**config.mk**
```make
export PLATFORM = ihp-sg13g2
export DESIGN_NAME = mc_ctrl_fsm
export DESIGN_NICKNAME = d
export VERILOG_FILES = /design/src/rtl/mc_pkg.sv /design/src/rtl/mc_alu_dec.sv /design/src/rtl/mc_ctrl_fsm.sv
export SDC_FILE = /design/constraint.sdc
export NUM_CORES = 1
export LEC_CHECK = 0
export BUFFER_PORTS_ARGS = -buffer_cell sg13g2_buf_2
export CORE_AREA = 18 18 81 84
export CTS_BUF_LIST = sg13g2_buf_16
export DETAILED_ROUTE_END_ITERATION = 10
export DIE_AREA = 0 0 99 102
export PLACE_DENSITY = 0.72
export SLEW_MARGIN = 10
export SYNTH_ARGS = -nofsm -noshare
export SYNTH_HDL_FRONTEND = slang
export SYNTH_SLANG_ARGS = --single-unit
```
**constraint.sdc**
```tcl
create_clock -name clk -period 4.6 [get_ports clk]
set_clock_uncertainty 0.15 [all_clocks]
set_input_delay 1.38 -clock clk [delete_from_list [all_inputs] [get_ports clk]]
set_output_delay 1.38 -clock clk [all_outputs]
set_load 0.02 [all_outputs]
```
**src/rtl/mc_pkg.sv**
```systemverilog
// Shared types for the multicycle RV32I control unit: FSM states, opcodes,
// ALU operation codes and the opcode classifier used by control and datapath.
package mc_pkg;

  typedef enum logic [2:0] {
    S_IF   = 3'd0,
    S_ID   = 3'd1,
    S_EX   = 3'd2,
    S_MEM  = 3'd3,
    S_WB   = 3'd4,
    S_TRAP = 3'd5
  } state_t;

  localparam logic [6:0] OP_R      = 7'b0110011;
  localparam logic [6:0] OP_I      = 7'b0010011;
  localparam logic [6:0] OP_LOAD   = 7'b0000011;
  localparam logic [6:0] OP_STORE  = 7'b0100011;
  localparam logic [6:0] OP_BRANCH = 7'b1100011;

  typedef enum logic [3:0] {
    ALU_AND = 4'b0000,
    ALU_OR  = 4'b0001,
    ALU_ADD = 4'b0010,
    ALU_SUB = 4'b0110,
    ALU_SLT = 4'b0111,
    ALU_SLL = 4'b1000,
    ALU_SRL = 4'b1001,
    ALU_SRA = 4'b1010,
    ALU_XOR = 4'b1101
  } alu_op_t;

  typedef enum logic [2:0] {
    CLS_R      = 3'd0,
    CLS_I      = 3'd1,
    CLS_LOAD   = 3'd2,
    CLS_STORE  = 3'd3,
    CLS_BRANCH = 3'd4,
    CLS_BAD    = 3'd5
  } op_class_t;

  // Anything outside the supported subset collapses to CLS_BAD and traps.
  function automatic op_class_t classify(input logic [6:0] opcode);
    op_class_t cls;
    case (opcode)
      OP_R:      cls = CLS_R;
      OP_I:      cls = CLS_I;
      OP_LOAD:   cls = CLS_LOAD;
      OP_STORE:  cls = CLS_STORE;
      OP_BRANCH: cls = CLS_BRANCH;
      default:   cls = CLS_BAD;
    endcase
    return cls;
  endfunction

endpackage

```
**src/rtl/mc_alu_dec.sv**
```systemverilog
// ALU operation decoder: maps opcode class, funct3 and funct7[5] to ALUCtrl.
// Purely combinational so the datapath can share it.
module mc_alu_dec
  import mc_pkg::*;
(
  input  op_class_t op_class,
  input  logic [2:0] funct3,
  input  logic       funct7b5,
  output alu_op_t    alu_ctrl
);

  // funct7[5] means SUB only for register-register funct3 000; for shifts
  // right it picks SRA in both the R and I forms.
  always_comb begin
    alu_ctrl = ALU_ADD;
    case (op_class)
      CLS_R, CLS_I: begin
        case (funct3)
          3'b000:  alu_ctrl = (op_class == CLS_R && funct7b5) ? ALU_SUB : ALU_ADD;
          3'b001:  alu_ctrl = ALU_SLL;
          3'b010:  alu_ctrl = ALU_SLT;
          3'b011:  alu_ctrl = ALU_SLT;
          3'b100:  alu_ctrl = ALU_XOR;
          3'b101:  alu_ctrl = funct7b5 ? ALU_SRA : ALU_SRL;
          3'b110:  alu_ctrl = ALU_OR;
          default: alu_ctrl = ALU_AND;
        endcase
      end
      CLS_BRANCH: alu_ctrl = ALU_SUB;
      default:    alu_ctrl = ALU_ADD;
    endcase
  end

endmodule

```
**src/rtl/mc_ctrl_fsm.sv**
```systemverilog
// Multicycle RV32I control unit with ready/valid memory stalls, a per-state
// wait watchdog and a sticky TRAP state left only through reset.
module mc_ctrl_fsm
  import mc_pkg::*;
#(
  parameter int TIMEOUT_CYCLES = 16
) (
  input  logic        clk,
  input  logic        rst,
  input  logic [31:0] instr,
  input  logic        Zero,
  input  logic        imem_ready,
  input  logic        dmem_ready,
  output logic        imem_req,
  output logic        IRWrite,
  output logic        PCWrite,
  output logic        PCSrc,
  output logic        ALUSrc,
  output logic [3:0]  ALUCtrl,
  output logic        MemRead,
  output logic        MemWrite,
  output logic        MemToReg,
  output logic        RegWrite,
  output logic        trap,
  output logic [2:0]  state_o
);

  localparam int TO_W = $clog2(TIMEOUT_CYCLES + 1);

  state_t          state;
  logic [TO_W-1:0] wait_cnt;
  op_class_t       op_class;
  alu_op_t         alu_dec;
  logic [2:0]      funct3;
  logic            wait_limit;
  logic            branch_ok;
  logic            branch_taken;
  logic            is_load;
  logic            is_store;
  logic            unused_instr;

  assign funct3       = instr[14:12];
  assign op_class     = classify(instr[6:0]);
  assign is_load      = (op_class == CLS_LOAD);
  assign is_store     = (op_class == CLS_STORE);
  assign wait_limit   = (wait_cnt == TO_W'(TIMEOUT_CYCLES - 1));
  assign branch_ok    = (funct3 == 3'b000) || (funct3 == 3'b001);
  assign branch_taken = ((funct3 == 3'b000) && Zero) || ((funct3 == 3'b001) && !Zero);
  assign state_o      = state;
  assign unused_instr = ^{instr[31], instr[29:15], instr[11:7]};

  mc_alu_dec u_alu_dec (
    .op_class (op_class),
    .funct3   (funct3),
    .funct7b5 (instr[30]),
    .alu_ctrl (alu_dec)
  );

  // The wait counter holds cycles already spent waiting; hitting the limit
  // without ready traps on that edge, while ready in the same cycle wins.
  always_ff @(posedge clk or negedge rst) begin
    if (!rst) begin
      state    <= S_IF;
      wait_cnt <= '0;
    end else begin
      wait_cnt <= '0;
      case (state)
        S_IF: begin
          if (imem_ready)      state <= S_ID;
          else if (wait_limit) state <= S_TRAP;
          else                 wait_cnt <= wait_cnt + 1'b1;
        end
        S_ID: begin
          state <= (op_class == CLS_BAD) ? S_TRAP : S_EX;
        end
        S_EX: begin
          case (op_class)
            CLS_R, CLS_I:        state <= S_WB;
            CLS_LOAD, CLS_STORE: state <= S_MEM;
            CLS_BRANCH:          state <= branch_ok ? S_IF : S_TRAP;
            default:             state <= S_TRAP;
          endcase
        end
        S_MEM: begin
          if (!(is_load || is_store)) state <= S_TRAP;
          else if (dmem_ready)        state <= is_load ? S_WB : S_IF;
          else if (wait_limit)        state <= S_TRAP;
          else                        wait_cnt <= wait_cnt + 1'b1;
        end
        S_WB:    state <= S_IF;
        S_TRAP:  state <= S_TRAP;
        default: state <= S_TRAP;
      endcase
    end
  end

  // Outputs are gated by rst directly so an asserted reset kills every strobe
  // in the same cycle rather than waiting for the state register.
  always_comb begin
    imem_req = 1'b0;
    IRWrite  = 1'b0;
    PCWrite  = 1'b0;
    PCSrc    = 1'b0;
    ALUSrc   = 1'b0;
    ALUCtrl  = 4'b0000;
    MemRead  = 1'b0;
    MemWrite = 1'b0;
    MemToReg = 1'b0;
    RegWrite = 1'b0;
    trap     = 1'b0;
    if (rst) begin
      ALUCtrl = ALU_ADD;
      case (state)
        S_IF: begin
          imem_req = 1'b1;
          IRWrite  = imem_ready;
        end
        S_EX: begin
          ALUCtrl = alu_dec;
          ALUSrc  = (op_class == CLS_I) || is_load || is_store;
          if (op_class == CLS_BRANCH && branch_ok) begin
            PCWrite = 1'b1;
            PCSrc   = branch_taken;
          end
        end
        S_MEM: begin
          MemRead  = is_load;
          MemWrite = is_store;
          PCWrite  = is_store && dmem_ready;
        end
        S_WB: begin
          RegWrite = 1'b1;
          PCWrite  = 1'b1;
          MemToReg = is_load;
        end
        S_TRAP:  trap = 1'b1;
        default: ;
      endcase
    end
  end

endmodule
```
Yosys cells after proc, flatten, opt, wreduce, memory -nomap -nowiden
Cells that the tools add are included.

Register bits: 8. Bits of input ports: 37. Logic and storage cells: 85.

$add $sub $neg: 1. Eq/ne operators: 22. Multiplexer cells: 43. Reduce and logical (&&, ||, !) cells: 17.

Operators by type and width (number): 3-bit one-hot mux with 5 select lines (2); 3-bit 2-to-1 mux (8); 4-bit one-hot mux with 6 select lines (1); 3-bit == test (second input constant) (7); 1-bit 2-to-1 mux (21); 5-bit 2-to-1 mux (4); 3-bit by 2-bit == test with 1-bit output (second input constant) (6); 7-bit by 6-bit == test with 1-bit output (second input constant) (2); 5-bit one-hot mux with 2 select lines (1); 3-bit by 1-bit == test with 1-bit output (second input constant) (3); 3-bit logical NOT (3); 3-bit one-hot mux with 3 select lines (1); 4-bit 2-to-1 mux (2); 4-bit one-hot mux with 2 select lines (1); 7-bit by 2-bit == test with 1-bit output (second input constant) (1); 7-bit by 5-bit == test with 1-bit output (second input constant) (1); 7-bit == test (second input constant) (1); 2-bit OR reduction (3); 5-bit by 1-bit adder with 5-bit output (second input constant) (1); 5-bit by 4-bit == test with 1-bit output (second input constant) (1); 1-bit logical AND (5); 1-bit logical OR (5); 1-bit one-hot mux with 3 select lines (1); 2-bit 2-to-1 mux (1); 1-bit logical NOT (1).

Logic depth before layout (Yosys ltp)
Gate-level depths: netlist of the first run.

Word-level depth: 9. Gate-level depth with buffers: 5.

By module
Synthesis of the first run repeated with hierarchy kept, for this count alone.

Cell total of the unflattened synthesis: 117. Area total of the unflattened synthesis: 1458.8 um2.

Modules (own cells, without submodules): mc_ctrl_fsm (instances 1, cells an instance 100, area an instance 1288.2 um2, sequential area each 391.9 um2); mc_alu_dec (instances 1, cells an instance 17, area an instance 170.6 um2, sequential area each 0.0 um2).

Worst setup path before layout of the first run
OpenSTA, ideal clock, no wires.

Kind: in2out. From: input port instr[2]. To: output port ALUCtrl[3]. Data arrival time: 2.099 ns. Data required time: 3.070 ns. Path slack: 0.971 ns. Stages: 4. Path through: or2_2 nor3_2 nand4_1 nor3_1.

Longest elaborated chain between the ends: 7. Elaborated cells between the ends (all ways): 13. Classes of those cells: eq/ne: 7; mux: 4; reduce/logical: 2.

Ends and longest elaborated chain: from (decl) (line mc_ctrl_fsm.sv:10) `input logic [31:0] instr,`; 7-bit == test (tied with other cells) (line mc_pkg.sv:44) `case (opcode)`; 3-bit one-hot mux with 5 select lines * (line mc_pkg.sv:44); 3-bit by 1-bit == test with 1-bit output or 3-bit logical NOT (tied branches) (line mc_alu_dec.sv:16) `case (op_class)`; 2-bit OR reduction (line mc_alu_dec.sv:16); 4-bit one-hot mux with 2 select lines * (line mc_alu_dec.sv:16); 4-bit 2-to-1 mux * (line mc_ctrl_fsm.sv:113) `case (state)`; 4-bit 2-to-1 mux * (line mc_ctrl_fsm.sv:111) `if (rst) begin`; to (decl) (line mc_ctrl_fsm.sv:19) `output logic [3:0] ALUCtrl,`.

Every way passes the cells marked *; elsewhere a longest branch is shown, timed or not.

Worst setup path after layout of the first run
From: input port instr[2]. To: output port PCSrc.

Longest elaborated chain between the ends: 7. Elaborated cells between the ends (all ways): 11. Classes of those cells: eq/ne: 6; mux: 4; reduce/logical: 1.

Ends and longest elaborated chain: 7-bit == test (tied with other cells) (line mc_pkg.sv:44); 3-bit one-hot mux with 5 select lines * (line mc_pkg.sv:44); 3-bit == test * (line mc_ctrl_fsm.sv:121) `if (op_class == CLS_BRANCH && branch_ok) begin`; 1-bit logical AND * (line mc_ctrl_fsm.sv:121); 1-bit 2-to-1 mux * (line mc_ctrl_fsm.sv:121); 1-bit 2-to-1 mux * (line mc_ctrl_fsm.sv:113); 1-bit 2-to-1 mux * (line mc_ctrl_fsm.sv:111); to (decl) (line mc_ctrl_fsm.sv:17) `output logic PCSrc,`.

Marked as above.

==> key figures, run 1 <==
Timing
  – Achievable clock frequency: 265.6 MHz
  – Fin crit share: 81.84%
  – Fin crit period: 3.765 ns
  – Final Hold Fails: 0
  – Final Setup Violations: 0
  – RSZ-0062 raised after global routing: false
  – Slew @ Worst Pin: 0.2266 ns
  – Minimum hold slack: 0.1185 ns
  – Max-fanout violation count: 0
  – Max-slew violation count: 0
  – Rel. slew slack: 90.96%
  – Setup TNS: 0 ns

Clock tree
  – CTS Root Cell: buf_16
  – Worst-Skew Late Latency: 0.12 ns
  – CTS tree: done
  – Post-CTS setup buffer count: 0
  – Reg clk slew, reported paths: 0.02 ns
  – Longest Clk Path Bufs: 2
  – CTS Buf Count: 3
  – H-tree depth: 1
  – Post-CTS sizing: 0
  – Cts hold-fix bufs: 0
  – Clock sinks: 8

Global route
  – First-pass GRT wire length: 5.407 mm
  – GR peak layer: Metal2
  – Initial antenna violation count: 0
  – All-Layer GR Usage: 4.704%
  – GR Util Metal2: 10.63%
  – GR Layer Usage Metal4: 0%
  – Largest net degree at the start of global routing: 9
  – GR Util Metal3: 8.361%
  – Aggregate global routing overflow: 0
  – Number of global-route vias before repair: 898

Worst setup path
  – CP Class: in2out
  – Critical Path Sink Type: primary output
  – Critical Path RT: 3.07 ns
  – Arrival @ worst endpoint: 2.23 ns
  – Worst Setup Start Kind: primary input
  – Worst Path Max Fanout: 4

Yosys
  – Syn nets: 141
  – Area leader, netlist: dfrbpq_1
  – Commonest cells in the netlist: nor2_1, nand2_1, o21ai_1
  – Post-synth top area share: 30.08%
  – #FFs+latches synth: 8
  – Most common cell in the synthesized netlist: nor2_1
  – Post-synthesis sequential area ratio: 30.08%
  – Post-Syn Area: 1303 sq um
  – Cells after synthesis: 104
  – Yosys warns: 1
  – Top FF cell, synth: dfrbpq_1
  – Mean Syn Cell Area: 12.53 sq um
  – Synth cell types: 26
  – Most area-consuming cells after synthesis: dfrbpq_1, nor2_1, o21ai_1, nand3_1, nand2_1

Floorplanning
  – Die X: 99 um
  – I/O pin count: 54
  – Total number of tap cells: 0
  – # rows: 17
  – DIE AREA: 10100 sq um
  – Vert. Die Dim: 102 um
  – Initial Util: 32.49%
  – Core area: 4010 sq um

Routing
  – Drt wl/cell: 22.68 um
  – DR vias: 831
  – Drc violations: 0
  – Vias per inst: 5.852
  – TritonRoute pass-1 iters: 4
  – Final ANT Viol Nets: 0
  – 1st-iter DRT viols: 48
  – DRT Wirelength: 3.221 mm

Run
  – Max-cap violations: 0

Cells and area
  – Share of cells above drive strength 1: 31.69%
  – # diodes: 0
  – Fill cell count: 268
  – P&R area growth vs syn: 34.40%
  – Nets@finish: 181
  – Fin util: 43.67%

Place
  – RD Place Congestion: 0.5669
  – Buffers on Ports: 32
  – Final HPWL DP: 2.697 mm

Power
  – Max VDD drop: 418.3 uV
  – Pleak: 147.9 nW
  – Total Power: 0.0002886 W
  – Power Dens Cells: 164.9 nW/um^2

Min path
  – Hold crit path type: reg2reg

Outcome
  – Status: finished, final reports clean
==> worst max-delay path, cell delays in order <==
cell and delay [ns]:
buf_2 0.06, or2_2 0.16, nor3_2 0.14, nand4_1 0.16
or2_1 0.17, nor2_2 0.06, buf_2 0.10
==> final timing paths <==
path                                  start           to  slack, ns  cells past startpoint
max in group asynchronous               rst   state_o[1]       2.71                      2
worst max register to register   state_o[0]  wait_cnt[3]       3.44                      5
min in group asynchronous               rst  wait_cnt[4]       1.57                      2
worst max-delay path               instr[2]        PCSrc       0.84                      7
worst min register to register  wait_cnt[4]  wait_cnt[4]       0.12                      2
worst min-delay path            wait_cnt[4]  wait_cnt[4]       0.12                      2
==> placed cells by master (no fill, tap or decap), types with 2 or more instances in the layout <==
| cell type | n |
|---|---|
| xor2_1 | 2 |
| xnor2_1 | 2 |
| nor4_2 | 2 |
| dfrbpq_1 | 8 |
| or2_1 | 4 |
| a21oi_1 | 5 |
| nor2_1 | 14 |
| nand2_1 | 10 |
| o21ai_1 | 10 |
| buf_16 | 3 |
| nor2_2 | 2 |
| nand3_1 | 9 |
| buf_2 | 32 |
| nand4_1 | 4 |
| inv_1 | 7 |
| and2_1 | 5 |
| nor3_1 | 7 |
| buf_1 | 3 |
| nor3_2 | 3 |
==> state kept, by name, summed over array words and instances, names as in the netlist <==
register / flops
wait_cnt: 5
state_o: 3
==> metal layers <==
layer,share of wire [%],routed length (um)
Metal2,47,1498
Metal3,53,1707
Metal4,0.47,15
Metal5,0,0
==> final cells by class <==
type                    instances  area (sq um)  area share (%)
clock buffers                   3         136.1           7.772
inverters                       7         38.10           2.176
multi-input cells              89         872.7           49.84
flip-flops and latches          8         391.9           22.38
repair buffers                 35         312.1           17.82
==> metrics by stage <==
step                cell area [sq um]  cells  setup slack, ns
floorplan                        1303    104           0.9706
global placement                 1615    139           0.8534
detailed placement               1615    139           0.8438
CTS                              1751    142           0.8373
global route                     1751    142           0.7456
finish                           1751    142           0.8352
==> kinds of logic (layout without fill, tap and decap cells) <==
group | Yosys count | after routing | synth area share, %
flip-flops | 8 | 8 | 30.08
AO/OA/AOI/OAI | 17 | 17 | 12.25
AND/OR/NAND/NOR | 67 | 67 | 48.89
XOR/XNOR | 4 | 4 | 4.457
buffers and inverters | 7 | 45 | 2.925
multiplexers | 1 | 1 | 1.393
==> power by group <==
part | total [W] | switching (W) | internal (W)
logic | 0.0000586 | 0.0000366 | 0.0000219
clock network | 0.000119 | 0.0000242 | 0.0000947
registers | 0.000111 | 0.00000865 | 0.000102
total | 0.000289 | 0.0000694 | 0.000219
(Power assumes the default switching activity.)
==> run 2, diff against run 1 <==
Settings changed: ABC_AREA set to 1, PLACE_DENSITY 0.72 to 0.75.
Clock period 4.6 ns to 3.1 ns, I/O delays scaled along.
==> key figures, run 2 <==
Outcome
  – Status: finished, final reports clean (unchanged)

Yosys
  – Synth cell types: 22 (was 26)
  – Post-Syn Area: 1326 sq um (was 1303 sq um)
  – Most common cell in the synthesized netlist: nand2_1 (was nor2_1)
  – Area leader, netlist: dfrbpq_1 (unchanged)
  – Mean Syn Cell Area: 11.05 sq um (was 12.53 sq um)
  – Post-synthesis sequential area ratio: 29.55% (was 30.08%)
  – Commonest cells in the netlist: nand2_1, nor2_1, inv_1 (was nor2_1, nand2_1, o21ai_1)
  – Post-synth top area share: 29.55% (was 30.08%)
  – #FFs+latches synth: 8 (unchanged)
  – Top FF cell, synth: dfrbpq_1 (unchanged)
  – Cells after synthesis: 120 (was 104)
  – Most area-consuming cells after synthesis: dfrbpq_1, nand2_1, nor2_1, inv_1, nand3_1 (was dfrbpq_1, nor2_1, o21ai_1, nand3_1, nand2_1)
  – Syn nets: 157 (was 141)
  – Yosys warns: 1 (unchanged)

Min path
  – Hold crit path type: reg2reg (unchanged)
  – Hold Crit Depth: 1 (was 2)

Timing
  – Final Setup Violations: 0 (unchanged)
  – Setup TNS: 0 ns (unchanged)
  – Achievable clock frequency: 363.1 MHz
  – Minimum hold slack: 0.1157 ns (was 0.1185 ns)
  – RSZ-0062 raised after global routing: false (unchanged)
  – Final Hold Fails: 0 (unchanged)
  – Slew @ Worst Pin: 0.2693 ns (was 0.2266 ns)
  – Max-fanout violation count: 0 (unchanged)
  – Fin crit period: 2.754 ns
  – Rel. slew slack: 89.26% (was 90.96%)
  – Fin crit share: 88.84%
  – Max-slew violation count: 0 (unchanged)

Global route
  – Number of global-route vias before repair: 801 (was 898)
  – Aggregate global routing overflow: 0 (unchanged)
  – Initial antenna violation count: 0 (unchanged)
  – First-pass GRT wire length: 5.018 mm (was 5.407 mm)
  – All-Layer GR Usage: 4.547% (was 4.704%)
  – Largest net degree at the start of global routing: 9 (unchanged)

Place
  – Final HPWL DP: 2.759 mm (was 2.697 mm)
  – Post-place instance area: 1624 sq um (was 1615 sq um)
  – Buffers on Ports: 32 (unchanged)
  – RD Place Congestion: 0.5423 (was 0.5669)

Power
  – Switching share of power: 19.48% (was 24.06%)
  – Comb pwr share: 14.0% (was 20.3%)
  – Power Dens Cells: 216.3 nW/um^2 (was 164.9 nW/um^2)
  – Clock network fraction of design power: 46.1% (was 41.2%)
  – Pleak: 145.7 nW (was 147.9 nW)
  – Max VDD drop: 428.1 uV (was 418.3 uV)
  – Internal power: 0.0003064 W (was 0.0002191 W)
  – Sw Pwr: 0.00007415 W (was 0.00006945 W)
  – Reg power frac: 39.8% (was 38.5%)

Clock tree
  – CTS Root Cell: buf_16 (unchanged)
  – Cts hold-fix bufs: 0 (unchanged)
  – H-tree depth: 1 (unchanged)
  – Worst-Skew Late Latency: 0.12 ns (about the same)
  – CTS tree: done (unchanged)
  – Post-CTS setup buffer count: 0 (unchanged)
  – Clock sinks: 8 (unchanged)
  – Longest Clk Path Bufs: 2 (unchanged)
  – Post-CTS sizing: 0 (unchanged)
  – Reg clk slew, reported paths: 0.02 ns (about the same)
  – CTS Buf Count: 3 (unchanged)

Floorplanning
  – I/O pin count: 54 (unchanged)
  – # rows: 17 (unchanged)
  – Die X: 99 um (unchanged)
  – Initial Util: 33.08% (was 32.49%)
  – Total number of tap cells: 0 (unchanged)
  – Vert. Die Dim: 102 um (unchanged)
  – Core area: 4010 sq um (unchanged)
  – DIE AREA: 10100 sq um (unchanged)

Worst setup path
  – Crit-path leading delay family: simple AND/OR/NAND/NOR gates (unchanged)
  – CP startpoint: instr[4] (was instr[2])
  – Worst-path cell chain: buf_2 -> inv_1 -> nand2_1 -> nor2_1 -> nand4_1 -> nor2_1 -> buf_2 (was buf_2 -> or2_2 -> nor3_2 -> nand4_1 -> or2_1 -> nor2_2 -> buf_2)
  – FF-to-FF path depth: 6 (was 5)
  – CP peak stage delay: 0.18 ns (was 0.17 ns)
  – Worst Setup Start Kind: primary input (unchanged)
  – CP Class: in2out (unchanged)
  – Arrival @ worst endpoint: 1.67 ns (was 2.23 ns)
  – Critical Path Sink Type: primary output (unchanged)
  – Critical Path RT: 2.02 ns (was 3.07 ns)
  – Critical Path Slowest Stage Cell: nand4_1 (was or2_1)
  – Buf+Inv Stages, Crit Path: 3 (was 2)
  – Origin of the critical flop-to-flop path: state_o[0] (unchanged)
  – Reg-to-reg setup timing slack: 1.97 ns (was 3.44 ns)
  – Worst flop-to-flop path endpoint: state_o[2] (was wait_cnt[3])
  – Critical Path Stages: 7 (unchanged)
  – Worst Path Max Fanout: 4 (unchanged)
  – CP Capture Point: PCSrc (unchanged)

Routing
  – Final ANT Viol Nets: 0 (unchanged)
  – Drc violations: 0 (unchanged)
  – DRT Wirelength: 3.160 mm (was 3.221 mm)
  – Drt wl/cell: 20.26 um (was 22.68 um)
  – Vias per inst: 5.372 (was 5.852)
  – 1st-iter DRT viols: 36 (was 48)
  – DR vias: 838 (was 831)
  – TritonRoute pass-1 iters: 4 (unchanged)

Cells and area
  – Largest Register: wait_cnt (unchanged)
  – Most frequent cells in the layout: buf_2, nand2_1, nor2_1, inv_1, nand3_1 (was buf_2, nor2_1, o21ai_1, nand2_1, nand3_1)
  – Largest register FFs: 5 (unchanged)
  – Fin util: 43.89% (was 43.67%)
  – Design Area, Final: 1760 sq um (was 1751 sq um)
  – P&R area growth vs syn: 32.70% (was 34.40%)
  – # diodes: 0 (unchanged)
  – Commonest non-fill, non-tap cell in the layout: buf_2 (unchanged)
  – Share of cells above drive strength 1: 31.41% (was 31.69%)
  – Nets@finish: 195 (was 181)

Run
  – Max-cap violations: 0 (unchanged)
-- run 2: layout make-up --
class	instances	area [sq um]
sequential	8	391.9
inverter	20	123.4
clock buffer	3	136.1
timing repair buffer	33	297.6
fill	277	2250
multi-input combinational	92	811.0
-- run 2: routing by layer --
layer / track usage (%) / vias to the layer above / wire, um
Metal1: - / 463 / -
Metal2: 11.47 / 367 / 1611
Metal3: 7.135 / 8 / 1517
Metal4: 0 / 0 / 31
Metal5: 0 / - / 0
-- run 2: worst min-delay path by stage --
| stage | end | slack, ns | from |
|---|---|---|---|
| 3_3_place_gp | wait_cnt[0] | 0.11 | wait_cnt[0] |
| 5_1_grt | wait_cnt[4] | 0.15 | wait_cnt[4] |
| 6_report | wait_cnt[0] | 0.12 | wait_cnt[0] |
| 3_5_place_dp | wait_cnt[0] | 0.11 | wait_cnt[0] |
| 2_1_floorplan | wait_cnt[0] | 0.1 | wait_cnt[0] |
| 4_1_cts | wait_cnt[0] | 0.12 | wait_cnt[0] |
-- run 2: kinds of logic after synthesis --
| kind of cell | after synthesis | synth area share [%] |
|---|---|---|
| AO/OA/AOI/OAI | 10 | 7.524 |
| AND/OR/NAND/NOR | 81 | 52.53 |
| buffers and inverters | 20 | 9.302 |
| flip-flops | 8 | 29.55 |
| XOR/XNOR | 1 | 1.094 |
-- run 2: worst register-to-register path, delay by kind of cell (launching register included) --
kind / cells / stage delay (ns)
flip-flops: 1 / 0.23
AND/OR/NAND/NOR: 6 / 0.63
-- run 2: per-stage QoR --
step                std cells  setup WS (ns)  power [W]
floorplan                 120         0.4903  0.0001802
global placement          153         0.3709  0.0002050
detailed placement        153         0.3384  0.0002061
CTS                       156         0.3364  0.0003822
global route              156         0.2373  0.0003933
finish                    156         0.3461  0.0003807
-- run 2: power groups by stage --
stage	Combinational (W)	Sequential, W	Clock, W
floorplan	0.0000256	0.000155	0
global placement	0.0000528	0.000152	0
detailed placement	0.0000539	0.000152	0
CTS	0.0000541	0.000151	0.000177
global route	0.0000592	0.000152	0.000182
finish	0.0000534	0.000152	0.000176
==> run 3, diff against run 2 <==
Settings changed: CORE_AREA 18 18 81 84 to 20 20 83 86, DIE_AREA 0 0 99 102 to 0 0 103 106, PLACE_DENSITY 0.75 to 0.78, SYNTH_HIERARCHICAL set to 1.
==> key figures, run 3 <==
Power
  – Power Dens Cells: 190.4 nW/um^2 (was 216.3 nW/um^2)
  – Max VDD drop: 461.8 uV (was 428.1 uV)
  – Switching share of power: 17.24% (was 19.48%)
  – Reg power frac: 39.9% (was 39.8%)
  – Pleak: 124.3 nW (was 145.7 nW)
  – Comb pwr share: 10.8% (was 14.0%)
  – Internal power: 0.0002963 W (was 0.0003064 W)
  – Clock network fraction of design power: 49.2% (was 46.1%)
  – Sw Pwr: 0.00006175 W (was 0.00007415 W)
  – Total Power: 0.0003582 W (was 0.0003807 W)

Clock tree
  – Post-CTS sizing: 0 (unchanged)
  – CTS Buf Count: 3 (unchanged)
  – Longest Clk Path Bufs: 2 (unchanged)
  – Cts hold-fix bufs: 0 (unchanged)
  – CTS Root Cell: buf_16 (unchanged)
  – Reg clk slew, reported paths: 0.02 ns (about the same)
  – Post-CTS setup buffer count: 0 (unchanged)
  – Worst-Skew Late Latency: 0.12 ns (about the same)
  – H-tree depth: 1 (unchanged)
  – Clock sinks: 8 (unchanged)
  – CTS tree: done (unchanged)

Routing
  – Metal2 WL: 2.003 mm (was 1.611 mm)
  – Top sig layer: Metal4 (unchanged)
  – 1st-iter DRT viols: 49 (was 36)
  – DR vias: 946 (was 838)
  – Final ANT Viol Nets: 0 (unchanged)
  – DRT Wirelength: 3.601 mm (was 3.160 mm)
  – TritonRoute pass-1 iters: 4 (unchanged)
  – Metal4 wire length: 82 um (was 31 um)
  – DR WL Metal3: 1.515 mm (was 1.517 mm)
  – Drc violations: 0 (unchanged)
  – Vias per inst: 5.598 (was 5.372)
  – Drt wl/cell: 21.31 um (was 20.26 um)

Yosys
  – Synth cell types: 22 (unchanged)
  – Largest family of logic cells by synthesized area: simple AND/OR/NAND/NOR gates (unchanged)
  – Yosys warns: 4 (was 1)
  – Syn nets: 167 (was 157)
  – Top FF cell, synth: dfrbpq_1 (unchanged)
  – Most common cell in the synthesized netlist: nand2_1 (unchanged)
  – Area leader, netlist: dfrbpq_1 (unchanged)
  – Complex-gate fraction of the synthesized area: 8.015% (was 7.524%)
  – Mux contribution to synthesized area: 0% (unchanged)
  – Mean Syn Cell Area: 10.97 sq um (was 11.05 sq um)
  – Post-synth top area share: 27.48% (was 29.55%)
  – Post-synthesis sequential area ratio: 27.48% (was 29.55%)
  – Commonest cells in the netlist: nand2_1, nor2_1, inv_1 (unchanged)
  – Post-Syn Area: 1426 sq um (was 1326 sq um)
  – #FFs+latches synth: 8 (unchanged)
  – Most area-consuming cells after synthesis: dfrbpq_1, nand2_1, nor2_1, nand3_1, inv_1 (was dfrbpq_1, nand2_1, nor2_1, inv_1, nand3_1)
  – Cells after synthesis: 130 (was 120)
  – Post-synthesis xor/xnor area fraction: 1.018% (was 1.094%)
  – Simple-Gate Fraction of Synth Area: 53.05% (was 52.53%)

Floorplanning
  – I/O pin count: 54 (unchanged)
  – Initial Util: 37.79% (was 33.08%)
  – Vert. Die Dim: 106 um (was 102 um)
  – Die X: 103 um (was 99 um)
  – DIE AREA: 10920 sq um (was 10100 sq um)
  – # rows: 16 (was 17)
  – Total number of tap cells: 0 (unchanged)
  – Core area: 3774 sq um (was 4010 sq um)

Timing
  – Rel. slew slack: 91.42% (was 89.26%)
  – Final Setup Violations: 0 (unchanged)
  – Achievable clock frequency: 332.7 MHz (was 363.1 MHz)
  – Minimum hold slack: 0.1460 ns (was 0.1157 ns)
  – Fin crit share: 96.94% (was 88.84%)
  – Fin crit period: 3.005 ns (was 2.754 ns)
  – Max-slew violation count: 0 (unchanged)
  – Slew @ Worst Pin: 0.2151 ns (was 0.2693 ns)
  – Final Hold Fails: 0 (unchanged)
  – Max-fanout violation count: 0 (unchanged)
  – Setup TNS: 0 ns (unchanged)

Cells and area
  – Share of cells above drive strength 1: 30.18% (was 31.41%)
  – Largest register FFs: 5 (unchanged)
  – Largest Register: wait_cnt (unchanged)
  – Most frequent cells in the layout: buf_2, nand2_1, nor2_1, inv_1, nand3_1 (unchanged)
  – Fill cell count: 250 (was 277)
  – Design Area, Final: 1882 sq um (was 1760 sq um)
  – P&R area growth vs syn: 31.93% (was 32.70%)
  – # diodes: 0 (unchanged)
  – Nets@finish: 208 (was 195)
  – Commonest non-fill, non-tap cell in the layout: buf_2 (unchanged)

Global route
  – First-pass GRT wire length: 5.810 mm (was 5.018 mm)
  – All-Layer GR Usage: 4.778% (was 4.547%)
  – Number of global-route vias before repair: 933 (was 801)
  – Aggregate global routing overflow: 0 (unchanged)
  – Largest net degree at the start of global routing: 9 (unchanged)
  – Initial antenna violation count: 0 (unchanged)

Worst setup path
  – Worst Setup Start Kind: primary input (unchanged)
  – Critical Path Sink Type: primary output (unchanged)
  – Origin of the critical flop-to-flop path: state_o[2] (was state_o[0])
  – CP startpoint: instr[3] (was instr[4])
  – Arrival @ worst endpoint: 1.93 ns (was 1.67 ns)
  – CP most frequent cell: nand2_1
  – Critical Path Slowest Stage Cell: nor3_2 (was nand4_1)
  – CP Class: in2out (unchanged)
  – FF-to-FF path depth: 5 (was 6)
  – Worst Path Max Fanout: 4 (unchanged)
  – Critical Path RT: 2.02 ns (about the same)
  – CP peak stage delay: 0.17 ns (was 0.18 ns)
  – Worst-path cell chain: buf_2 -> inv_2 -> nand2_2 -> nor3_2 -> inv_2 -> nor2_1 -> inv_1 -> nand3_1 -> nor2_2 -> nand2_1 -> nand3_1 -> nand2_1 -> nand2_1 -> nor2b_1 -> buf_2 (was buf_2 -> inv_1 -> nand2_1 -> nor2_1 -> nand4_1 -> nor2_1 -> buf_2)

Outcome
  – Status: finished, final reports clean (unchanged)

Place
  – RD Place Congestion: 0.5598 (was 0.5423)
  – Buffers on Ports: 32 (unchanged)
  – Post-place instance area: 1731 sq um (was 1624 sq um)
  – Final HPWL DP: 3.114 mm (was 2.759 mm)

Min path
  – Hold crit path type: reg2reg (unchanged)
  – Hold Crit Depth: 1 (unchanged)
  – Hold_sp: wait_cnt[0] (unchanged)

Run
  – Max-cap violations: 0 (unchanged)
run 3: logic make-up (layout without fill, tap and decap cells):
logic type                after synthesis  after routing
DFF                                     8              8
buffers and inverters                  22             61
AOI/OAI and AO/OA                      12             12
and+or+nand+nor                        87             87
xor gates and xnor gates                1              1
run 3: worst paths after layout:
kind / to / slack (ns)
max in group asynchronous: state_o[0] / 1.68
min in group asynchronous: state_o[1] / 1.10
worst min-delay path: wait_cnt[0] / 0.15
worst min register to register: wait_cnt[0] / 0.15
worst max register to register: wait_cnt[2] / 1.89
worst max-delay path: ALUCtrl[2] / 0.09
run 3: cell type report:
| cell class | instances | area, sq um | area share, % |
|---|---|---|---|
| multi-input cells | 100 | 885.4 | 47.06 |
| clock buffers | 3 | 136.1 | 7.232 |
| inverters | 22 | 148.8 | 7.907 |
| flip-flops and latches | 8 | 391.9 | 20.83 |
| repair buffers | 36 | 319.3 | 16.97 |
run 3: routing by layer:
metal | vias up | track usage, %
Metal4 | 0 | 0
Metal5 | - | 0
Metal3 | 20 | 6.715
Metal1 | 502 | -
Metal2 | 424 | 13.43
run 3: worst max-delay path: cells and delay by family:
kind / cells / cell delay, ns
buffers and inverters: 5 / 0.32
and+or+nand+nor: 10 / 0.66
run 3: metrics by stage:
| step | setup WS (ns) | util [%] | std cells |
|---|---|---|---|
| 2_1_floorplan | 0.2921 | - | 130 |
| 3_3_place_gp | 0.1209 | 45.87 | 164 |
| 3_5_place_dp | 0.08671 | 45.87 | 164 |
| 4_1_cts | 0.08356 | 49.47 | 167 |
| 5_1_grt | -0.004176 | 49.86 | 169 |
| 6_report | 0.09473 | 49.86 | 169 |
run 3: power groups by stage:
stage / combinational (W) / clock [W] / sequential, W
2_1_floorplan: 0.0000181 / 0 / 0.000145
3_3_place_gp: 0.0000372 / 0 / 0.000144
3_5_place_dp: 0.0000387 / 0 / 0.000144
4_1_cts: 0.0000388 / 0.000177 / 0.000143
5_1_grt: 0.0000429 / 0.000184 / 0.000143
6_report: 0.0000388 / 0.000176 / 0.000143
